[config.mk]
export PLATFORM = ihp-sg13g2
export DESIGN_NAME = booth_r4_seq_mult
export DESIGN_NICKNAME = d
export VERILOG_FILES = /design/src/rtl/booth_r4_pkg.sv /design/src/rtl/booth_r4_pp_row.sv /design/src/rtl/booth_r4_seq_mult.sv
export SDC_FILE = /design/constraint.sdc
export NUM_CORES = 1
export LEC_CHECK = 0
export ABC_CLOCK_PERIOD_IN_PS = 2000
export BUFFER_PORTS_ARGS = -buffer_cell sg13g2_buf_2
export CAP_MARGIN = 20
export CORE_MARGIN = 17
export CORE_UTILIZATION = 40
export DETAILED_ROUTE_END_ITERATION = 10
export PLACE_DENSITY_LB_ADDON = 0.25
export SLEW_MARGIN = 10
export SYNTH_ARGS = -nofsm -noshare
export SYNTH_HDL_FRONTEND = slang
export SYNTH_SLANG_ARGS = --single-unit
export TNS_END_PERCENT = 50
[constraint.sdc]
create_clock -name clk -period 2 [get_ports clk]
set_input_delay 0.6 -clock clk [delete_from_list [all_inputs] [get_ports clk]]
set_output_delay 0.6 -clock clk [all_outputs]
set_load 0.1 [all_outputs]
[src/rtl/booth_r4_pkg.sv]
// booth_r4_pkg: shared types for the radix-4 Booth sequential multiplier.
//   state_t       : controller FSM states
//   booth_digit_t : recoded Booth digit driven into the row generator
//   booth_decode  : 3-bit multiplier window {b[2i+1], b[2i], b[2i-1]} -> digit
package booth_r4_pkg;

  typedef enum logic [1:0] {IDLE, RUN, DONE} state_t;

  typedef enum logic [2:0] {ZERO, POS1, POS2, NEG1, NEG2} booth_digit_t;

  function automatic booth_digit_t booth_decode(input logic [2:0] win);
    case (win)
      3'b001, 3'b010: return POS1;
      3'b011:         return POS2;
      3'b100:         return NEG2;
      3'b101, 3'b110: return NEG1;
      default:        return ZERO;  // 000 and 111
    endcase
  endfunction

endpackage

[src/rtl/booth_r4_pp_row.sv]
// booth_r4_pp_row: combinational radix-4 Booth partial-product row.
//   a     : multiplicand, signed two's complement, WIDTH bits
//   digit : Booth digit in {-2,-1,0,+1,+2}
//   row   : digit*a, signed, WIDTH+2 bits (enough for -2 * -2^(WIDTH-1))
module booth_r4_pp_row
  import booth_r4_pkg::*;
#(
  parameter int WIDTH = 8
) (
  input  logic [WIDTH-1:0] a,
  input  booth_digit_t     digit,
  output logic [WIDTH+1:0] row
);

  logic [WIDTH+1:0] ax, ax2;

  assign ax  = {{2{a[WIDTH-1]}}, a};
  assign ax2 = {ax[WIDTH:0], 1'b0};

  // Negation is taken on the sign-extended value so -(-2^(W-1)) is exact.
  always_comb begin
    row = '0;
    case (digit)
      POS1:    row = ax;
      POS2:    row = ax2;
      NEG1:    row = ~ax + (WIDTH+2)'(1);
      NEG2:    row = ~ax2 + (WIDTH+2)'(1);
      default: row = '0;
    endcase
  end

endmodule

[src/rtl/booth_r4_seq_mult.sv]
// booth_r4_seq_mult: sequential signed radix-4 Booth multiplier.
// One Booth digit per cycle through a single shared row generator; the
// shifted row is registered once before accumulation, so RUN lasts
// WIDTH/2+1 cycles (the last one drains the final row into prod_out).
//   clk, rst            : clock, async active-high reset
//   in_valid/in_ready   : operand handshake (a_in, b_in sampled on accept)
//   out_valid/out_ready : product handshake, prod_out registered
// Build option: define APPROX_LSB_TRUNC_EN to zero the low TRUNC_COLS
// columns of every shifted row (approximate product, no compensation).
module booth_r4_seq_mult
  import booth_r4_pkg::*;
#(
  parameter int WIDTH      = 8,
  parameter int TRUNC_COLS = 4
) (
  input  logic               clk,
  input  logic               rst,
  input  logic               in_valid,
  output logic               in_ready,
  input  logic [WIDTH-1:0]   a_in,
  input  logic [WIDTH-1:0]   b_in,
  output logic               out_valid,
  input  logic               out_ready,
  output logic [2*WIDTH-1:0] prod_out
);

  localparam int PW = 2 * WIDTH;
  localparam int ND = WIDTH / 2;
  localparam int CW = (ND > 1) ? $clog2(ND) : 1;

`ifdef APPROX_LSB_TRUNC_EN
  localparam int TRUNC_EN = 1;
`else
  localparam int TRUNC_EN = 0;
`endif
  localparam int            TC         = TRUNC_COLS * TRUNC_EN;
  localparam logic [PW-1:0] TRUNC_MASK = {PW{1'b1}} << TC;

  state_t          state, nstate;
  logic [CW-1:0]   cnt;
  logic            drain;
  logic [WIDTH-1:0] a_r, b_r;
  logic [PW-1:0]   acc, row_q;

  logic [WIDTH:0]   bext;
  logic [2:0]       win;
  booth_digit_t     digit;
  logic [WIDTH+1:0] row;
  logic [PW-1:0]    row_ext, row_sh;

  // Row generation for digit cnt; b[-1] = 0 comes from the appended zero.
  assign bext    = {b_r, 1'b0};
  assign win     = bext[{cnt, 1'b0} +: 3];
  assign digit   = booth_decode(win);
  assign row_ext = {{(PW-WIDTH-2){row[WIDTH+1]}}, row};
  assign row_sh  = (row_ext << {cnt, 1'b0}) & TRUNC_MASK;

  booth_r4_pp_row #(.WIDTH(WIDTH)) u_row (
    .a     (a_r),
    .digit (digit),
    .row   (row)
  );

  // FSM: state register
  always_ff @(posedge clk or posedge rst) begin
    if (rst) state <= IDLE;
    else     state <= nstate;
  end

  // FSM: next state
  always_comb begin
    nstate = state;
    case (state)
      IDLE:    if (in_valid) nstate = RUN;
      RUN:     if (drain) nstate = DONE;
      DONE:    if (out_ready) nstate = IDLE;
      default: nstate = IDLE;
    endcase
  end

  // FSM: outputs, state-only
  always_comb begin
    in_ready  = (state == IDLE);
    out_valid = (state == DONE);
  end

  // Datapath
  always_ff @(posedge clk or posedge rst) begin
    if (rst) begin
      a_r      <= '0;
      b_r      <= '0;
      acc      <= '0;
      row_q    <= '0;
      cnt      <= '0;
      drain    <= 1'b0;
      prod_out <= '0;
    end else begin
      case (state)
        IDLE: if (in_valid) begin
          a_r   <= a_in;
          b_r   <= b_in;
          acc   <= '0;
          row_q <= '0;
          cnt   <= '0;
          drain <= 1'b0;
        end
        RUN: begin
          acc <= acc + row_q;
          if (drain) begin
            prod_out <= acc + row_q;
          end else begin
            row_q <= row_sh;
            if (cnt == CW'(ND-1)) drain <= 1'b1;
            else                  cnt   <= cnt + CW'(1);
          end
        end
        default: ;
      endcase
    end
  end

endmodule
After elaboration in Yosys (flattened, before gate mapping) --
Index checks and enable logic that the tools add are counted.
Word-level totals: register bits 69, bits of input ports 20, output and inout bits 18, word-level logic and storage cells 62
Cells by class: $add $sub $neg 4, eq/ne operators 18, shift operators 2, multiplexer cells 18, bitwise operators 2, reductions and logical operators 10
Operators by type and width (number):
- $pmux W16 S2 | 2
- $pmux W10 S4 | 1
- $mux W16 | 2
- $add A10 B1 Y10 const B | 2
- $not A10 Y10 | 2
- $add A16 B16 Y16 | 1
- $shl A16 B3 Y16 | 1
- $eq A3 B2 Y1 const B | 4
- $eq A3 B3 Y1 const B | 4
- $mux W2 | 6
- $pmux W3 S4 | 1
- $shiftx A9 B4 Y3 | 1
- $ne A2 B2 Y1 const B | 4
- $eq A3 B1 Y1 const B | 2
- $pmux W2 S3 | 1
- $reduce_and A2 Y1 | 3
- $reduce_and A3 Y1 | 2
- $eq A2 B2 Y1 const B | 2
- $pmux W2 S2 | 1
- $reduce_and A4 Y1 | 1
- $reduce_or A2 Y1 | 2
- $mux W1 | 3
- $add A2 B1 Y2 const B | 1
- $eq A2 B1 Y1 const B | 1
- 4 further kinds | 4

Logic depth before layout (Yosys ltp) --
word-level depth 9, gate-level depth with buffers 14, mapped depth without buffers 11

Modules after synthesis --
A second synthesis with hierarchy kept.
Second synthesis, totals: cell total of the unflattened synthesis 620, area total of the unflattened synthesis 8900.5 µm²
Modules (own cells, without submodules):
- booth_r4_seq_mult | instances 1, cells an instance 528, area an instance 7986.2 µm², seq. area each 3380.2 µm²
- booth_r4_pp_row | instances 1, cells an instance 92, area an instance 914.3 µm², seq. area each 0.0 µm²

Worst setup path before layout --
Ideal clock, no wire load.
kind register to register, from reg cnt[1], to reg row_q[8], library setup time 119 ps, arrival 1457 ps, required time 1881 ps, slack 424 ps, stages on the path, launching flop included 13, path buffers 2, clock period less this slack 1576 ps, path through dfrbpq_1 > buf_4 > mux2_1 > a22oi_1 > nor2b_2 > buf_2 > nor2_1 > o21ai_1 > nor2b_1 > nor2b_1 > a21oi_1 > mux2_1 > a21o_1
Between the ends: longest elaborated chain between the ends 9, elaborated cells on any way between the ends 18, those cells by class eq/ne: 10; shift: 2; mux: 4; reduce/logical: 2
Ends and longest elaborated chain:
- from (decl) | RTL line booth_r4_seq_mult.sv:40 | logic [CW-1:0] cnt;
- from (signal assigned) | RTL line booth_r4_seq_mult.sv:114 | else cnt <= cnt + CW'(1);
- $shiftx A9 B4 Y3 | RTL line booth_r4_seq_mult.sv:53 | assign win = bext[{cnt, 1'b0} +: 3];
- $eq A3 B3 Y1 (tied with other cells) | RTL line booth_r4_pkg.sv:12 | case (win)
- $reduce_or A2 Y1 | RTL line booth_r4_pkg.sv:12
- $pmux W3 S4 | RTL line booth_r4_pkg.sv:12
- $eq A3 B3 Y1 (tied with other cells) | RTL line booth_r4_pp_row.sv:23 | case (digit)
- $pmux W10 S4 | RTL line booth_r4_pp_row.sv:23
- $shl A16 B3 Y16 (*) | RTL line booth_r4_seq_mult.sv:56 | assign row_sh = (row_ext << {cnt, 1'b0}) & TRUNC_MASK;
- $mux W16 (*) | RTL line booth_r4_seq_mult.sv:109 | if (drain) begin
- $pmux W16 S2 (*) | RTL line booth_r4_seq_mult.sv:98 | case (state)
- to (signal assigned) | RTL line booth_r4_seq_mult.sv:112 | row_q <= row_sh;
- to (decl) | RTL line booth_r4_seq_mult.sv:43 | logic [PW-1:0] acc, row_q;
Every way passes the cells marked *; elsewhere a longest branch is shown, timed or not. The select of a mux whose other input is x is not followed. A chain may end at the register's enable or synchronous reset.

Worst setup path in the final report --
Ends and elaborated chain as after synthesis.

==> results.env <==
POST-SYNTH-TOP-AREA-CELL='sg13g2_dfrbpq_1'
SYNTH-SEQ-AREA-SHARE_PCT=42.2
ENDPOINT_KIND='flip-flop'
CHIPWIDTH_UM=175
CRITPATHKIND='reg2reg'
CORE_AREA_MM2=0.0192
CTS_TREE='built'
GRT_SETUP_UNREPAIRED='true'
ROWS=36
LAYOUT_WORST_PATH_CYCLE_SHARE_PCT=90.3
PATH_MAX_FANOUT=8
DRTITER0DRC=175
PATH_DELAY_FAMILY='simple AND/OR/NAND/NOR gates'
PLACE_WORST_SETUP_SLACK_PS=158
YS_TOP_CELLS_BY_AREA='sg13g2_dfrbpq_1 (42%), sg13g2_o21ai_1 (8.5%), sg13g2_nand2_1 (5.5%)'
SETUP.WORST_PATH.START='cnt[1]'
GRT_MAX_DEGREE=17
PLACEMENT.IO_BUFFERS=37
FINAL_AREA_MM2=0.00902
SYNTH.CELL_AREA_MM2=0.00801
POSTCTSRESIZEDCELLS=0
MAX-CAP-VIOLATIONS=0
ANTENNA_LEFT=0
DRT_DRC_VIOLATIONS_LEFT=0
PRE_ANTENNA_DRT_ITERS=4
POWER.TOTAL_mW=8.40
POWER.DENSITY_CELL_AREA_mW_PER_MM2=931
FAILING_CHECKS='fanout limit'
CTS.HTREE.LEVELS=4
TIMING.REG2REG.SETUP_SLACK_PS=190
IR_WORST_VDD_mV=13.6
POST-SYNTH-TOP-COUNT-CELL='sg13g2_o21ai_1'
POST_SYNTH_MOST_FREQUENT_CELLS='sg13g2_o21ai_1 (75), sg13g2_dfrbpq_1 (69), sg13g2_nand2_1 (61)'
SYNTH_TOP_CELL_AREA_SHARE_PCT=42.2
DEPTH_OF_THE_CRITICAL_TIMING_PATH_WITH_BUFFERS_AND_INVERTERS_INCLUDED=11
DIODES=0
DESIGN.DIE.AREA_MM2=0.0308
DPL-INSTANCE-AREA_MM2=0.00819
GRT_PASS1_WL_MM=22.8
WORSTREG2REGEND='row_q[8]'
DRIVE_ABOVE_1_SHARE_PCT=10.6
LAYOUT-AREA-OVERHEAD-VS-SYNTH_PCT=12.6
POST-ROUTE-WORST-SETUP-SLACK_PS=194
CRITPATHREQUIREDTIME_PS=2180
HIGHEST_CELL_DELAY_ON_THE_WORST_TIMING_PATH_PS=230
INITIAL_UTILIZATION_PCT=41.7
GLOBALROUTETOTALUTIL_PCT=6.38
DETAILED_PLACE_HPWL_MM=10.8
GLOBALROUTEOVERFLOWTOTAL=0
POSTSYNTHAREAPERCELL_UM2=14.9
FIRST_GLOBAL_VIAS=3777
CLK_LATENCY_PS=300
POSTLAYOUTCOREUTIL_PCT=47.0
TIMING.HOLD.WS_PS=280
TIMING.FMAX_MHz=554
FINALSETUPVIOLATIONS=0
WORST_SETUP_PATH_START_KIND='flip-flop'
MAX_SLEW_MARGIN_PCT=78.1
WORST_SETUP_PATH_ENDPOINT='row_q[8]'
CRITICAL_PATH_BUF_INV_COUNT=1
DRT-TOTAL-WL_MM=14.0
TIMING.CRITICAL_PATH.CELLS='mux2_1 -> a22oi_1 -> nor2b_2 -> buf_1 -> nor2_1 -> o21ai_1 -> nor2b_1 -> nor2b_1 -> a21oi_1 -> mux2_1 -> a21o_1'
CTS.SINK_COUNT=69
CHIPHEIGHT_UM=175
SYNTH_FF_TYPE='sg13g2_dfrbpq_1'
NUMBER_OF_VIAS_IN_THE_ROUTED_LAYOUT=3783
NETLIST_INSTANCES=537
AVGVIACOUNTPERCELL=6.26
N_TAP_CELL=0
SYNTH_CELL_TYPES=35
HOLD_CLASS='reg2reg'
WL_PER_CELL_UM=23.2
TIMING.CLOCK.SKEW_PS=6.06
FINAL_NET_COUNT=615
FINAL_HOLD_VIOL_COUNT=0
ROOT_BUFFER='sg13g2_buf_8'
TIMING.CRITICAL_PATH.SLOWEST_STAGE_CELL='sg13g2_dfrbpq_1'
FINAL.FILL_COUNT=1140
DRV_SLEW=0
OUTCOME='finished with violations'
SYNTH.YOSYS.WARNINGS=1
IO-PIN-COUNT=38
WORSTREGTOREGCELLS=11
MIN_PERIOD_PS=1810
DRV_FANOUT=1
CRIT-REG2REG-LAUNCH='cnt[1]'
CTS-ROOT-TO-SINK-BUFFERS=2
TIGHTESTPINTRANSITION_PS=550
ANTENNA_VIOLATIONS_BEFORE_REPAIR=0
SYNTH-SEQ-CELLS=69
SYNTHESIS.NETS=557
NUMCTSBUFFERS=17
LEAKAGE_nW=691
WORST_SETUP_HOLD_PATH_CLK_SLEW_PS=30
WORST-ENDPOINT-ARRIVAL_PS=1980
FINALWEIGHTEDCONGESTION=0.491
[how the worst min path moves through the flow]
| stage | cells after the start | end | from | slack, ps |
|---|---|---|---|---|
| finish | 2 | prod_out[2] | prod_out[2] | 280 |
| CTS | 2 | prod_out[2] | prod_out[2] | 280 |
| global route | 2 | prod_out[3] | prod_out[3] | 290 |
| global placement | 2 | prod_out[12] | prod_out[12] | 270 |
| detailed placement | 2 | prod_out[9] | prod_out[9] | 270 |
| floorplan | 2 | row_q[15] | row_q[15] | 270 |
[power breakdown]
| part | total [mW] | switching, mW | internal (mW) |
|---|---|---|---|
| clock | 1.71 | 0.493 | 1.21 |
| combinational | 3.62 | 2.26 | 1.36 |
| sequential | 3.07 | 0.368 | 2.70 |
[cells in the final DEF, fill, tap and decap left out, types with 2 or more instances in the layout]
master / n
sg13g2_nand2b_1: 9
sg13g2_and3_1: 2
sg13g2_a21o_1: 12
sg13g2_a221oi_1: 6
sg13g2_nor2b_1: 18
sg13g2_mux2_1: 22
sg13g2_inv_1: 35
sg13g2_a21oi_1: 36
sg13g2_or3_1: 2
sg13g2_dfrbpq_1: 69
sg13g2_a22oi_1: 20
sg13g2_nor3_1: 14
sg13g2_xnor2_1: 18
sg13g2_buf_16: 16
sg13g2_o21ai_1: 75
sg13g2_or4_1: 4
sg13g2_buf_1: 46
sg13g2_nor2_1: 47
sg13g2_nand3_1: 8
sg13g2_nand2_1: 61
sg13g2_nand4_1: 3
sg13g2_buf_2: 40
sg13g2_and2_1: 8
sg13g2_xor2_1: 11
sg13g2_or2_1: 5
sg13g2_nand3b_1: 6
[worst min-delay path, stage by stage, from the launching register on]
cell and delay (ps):
sg13g2_dfrbpq_1 170, sg13g2_nand2_1 40, sg13g2_o21ai_1 40
[kinds of logic after synthesis]
| group | after synthesis | share of synthesized area (%) |
|---|---|---|
| xor gates and xnor gates | 29 | 5.26 |
| DFF | 69 | 42.2 |
| buffers and inverters | 73 | 8.07 |
| AOI/OAI and AO/OA | 149 | 18.3 |
| muxes | 23 | 5.46 |
| and+or+nand+nor | 194 | 20.7 |
[registers in the layout, summed over array words and instances (netlist names)]
| signal | cells |
|---|---|
| a_r | 8 |
| acc | 16 |
| b_r | 8 |
| cnt | 2 |
| drain | 1 |
| prod_out | 16 |
| row_q | 16 |
| state | 2 |
[layer usage]
metal,track usage [%],up-vias,routed length (um)
Metal5,0,-,0
Metal4,0,0,279
Metal3,10.3,72,6390
Metal2,15.9,1706,7320
Metal1,-,2005,-
[through the flow]
stage                     std cells  TNS (ps)
after CTS                       603         0
after global routing            604     -11.1
final                           604         0
after detailed placement        575         0
after global placement          575         0
after floorplan                 537         0
[what timing repair did]
action / 4_1_cts / 5_1_grt
setup buffers: 0 / 1
setup endpoints to repair: 0 / 3
hold buffers: 0 / 0
[layout make-up]
class	instances	area (um^2)	share of cell area (%)
clock inverters	11	59.9	0.664
inverters	25	138	1.53
multi-input cells	395	3980	44.1
repair buffers	87	711	7.89
clock buffers	17	749	8.31
flip-flops and latches	69	3380	37.5
No activity file was read; power rests on OpenSTA's default activity.
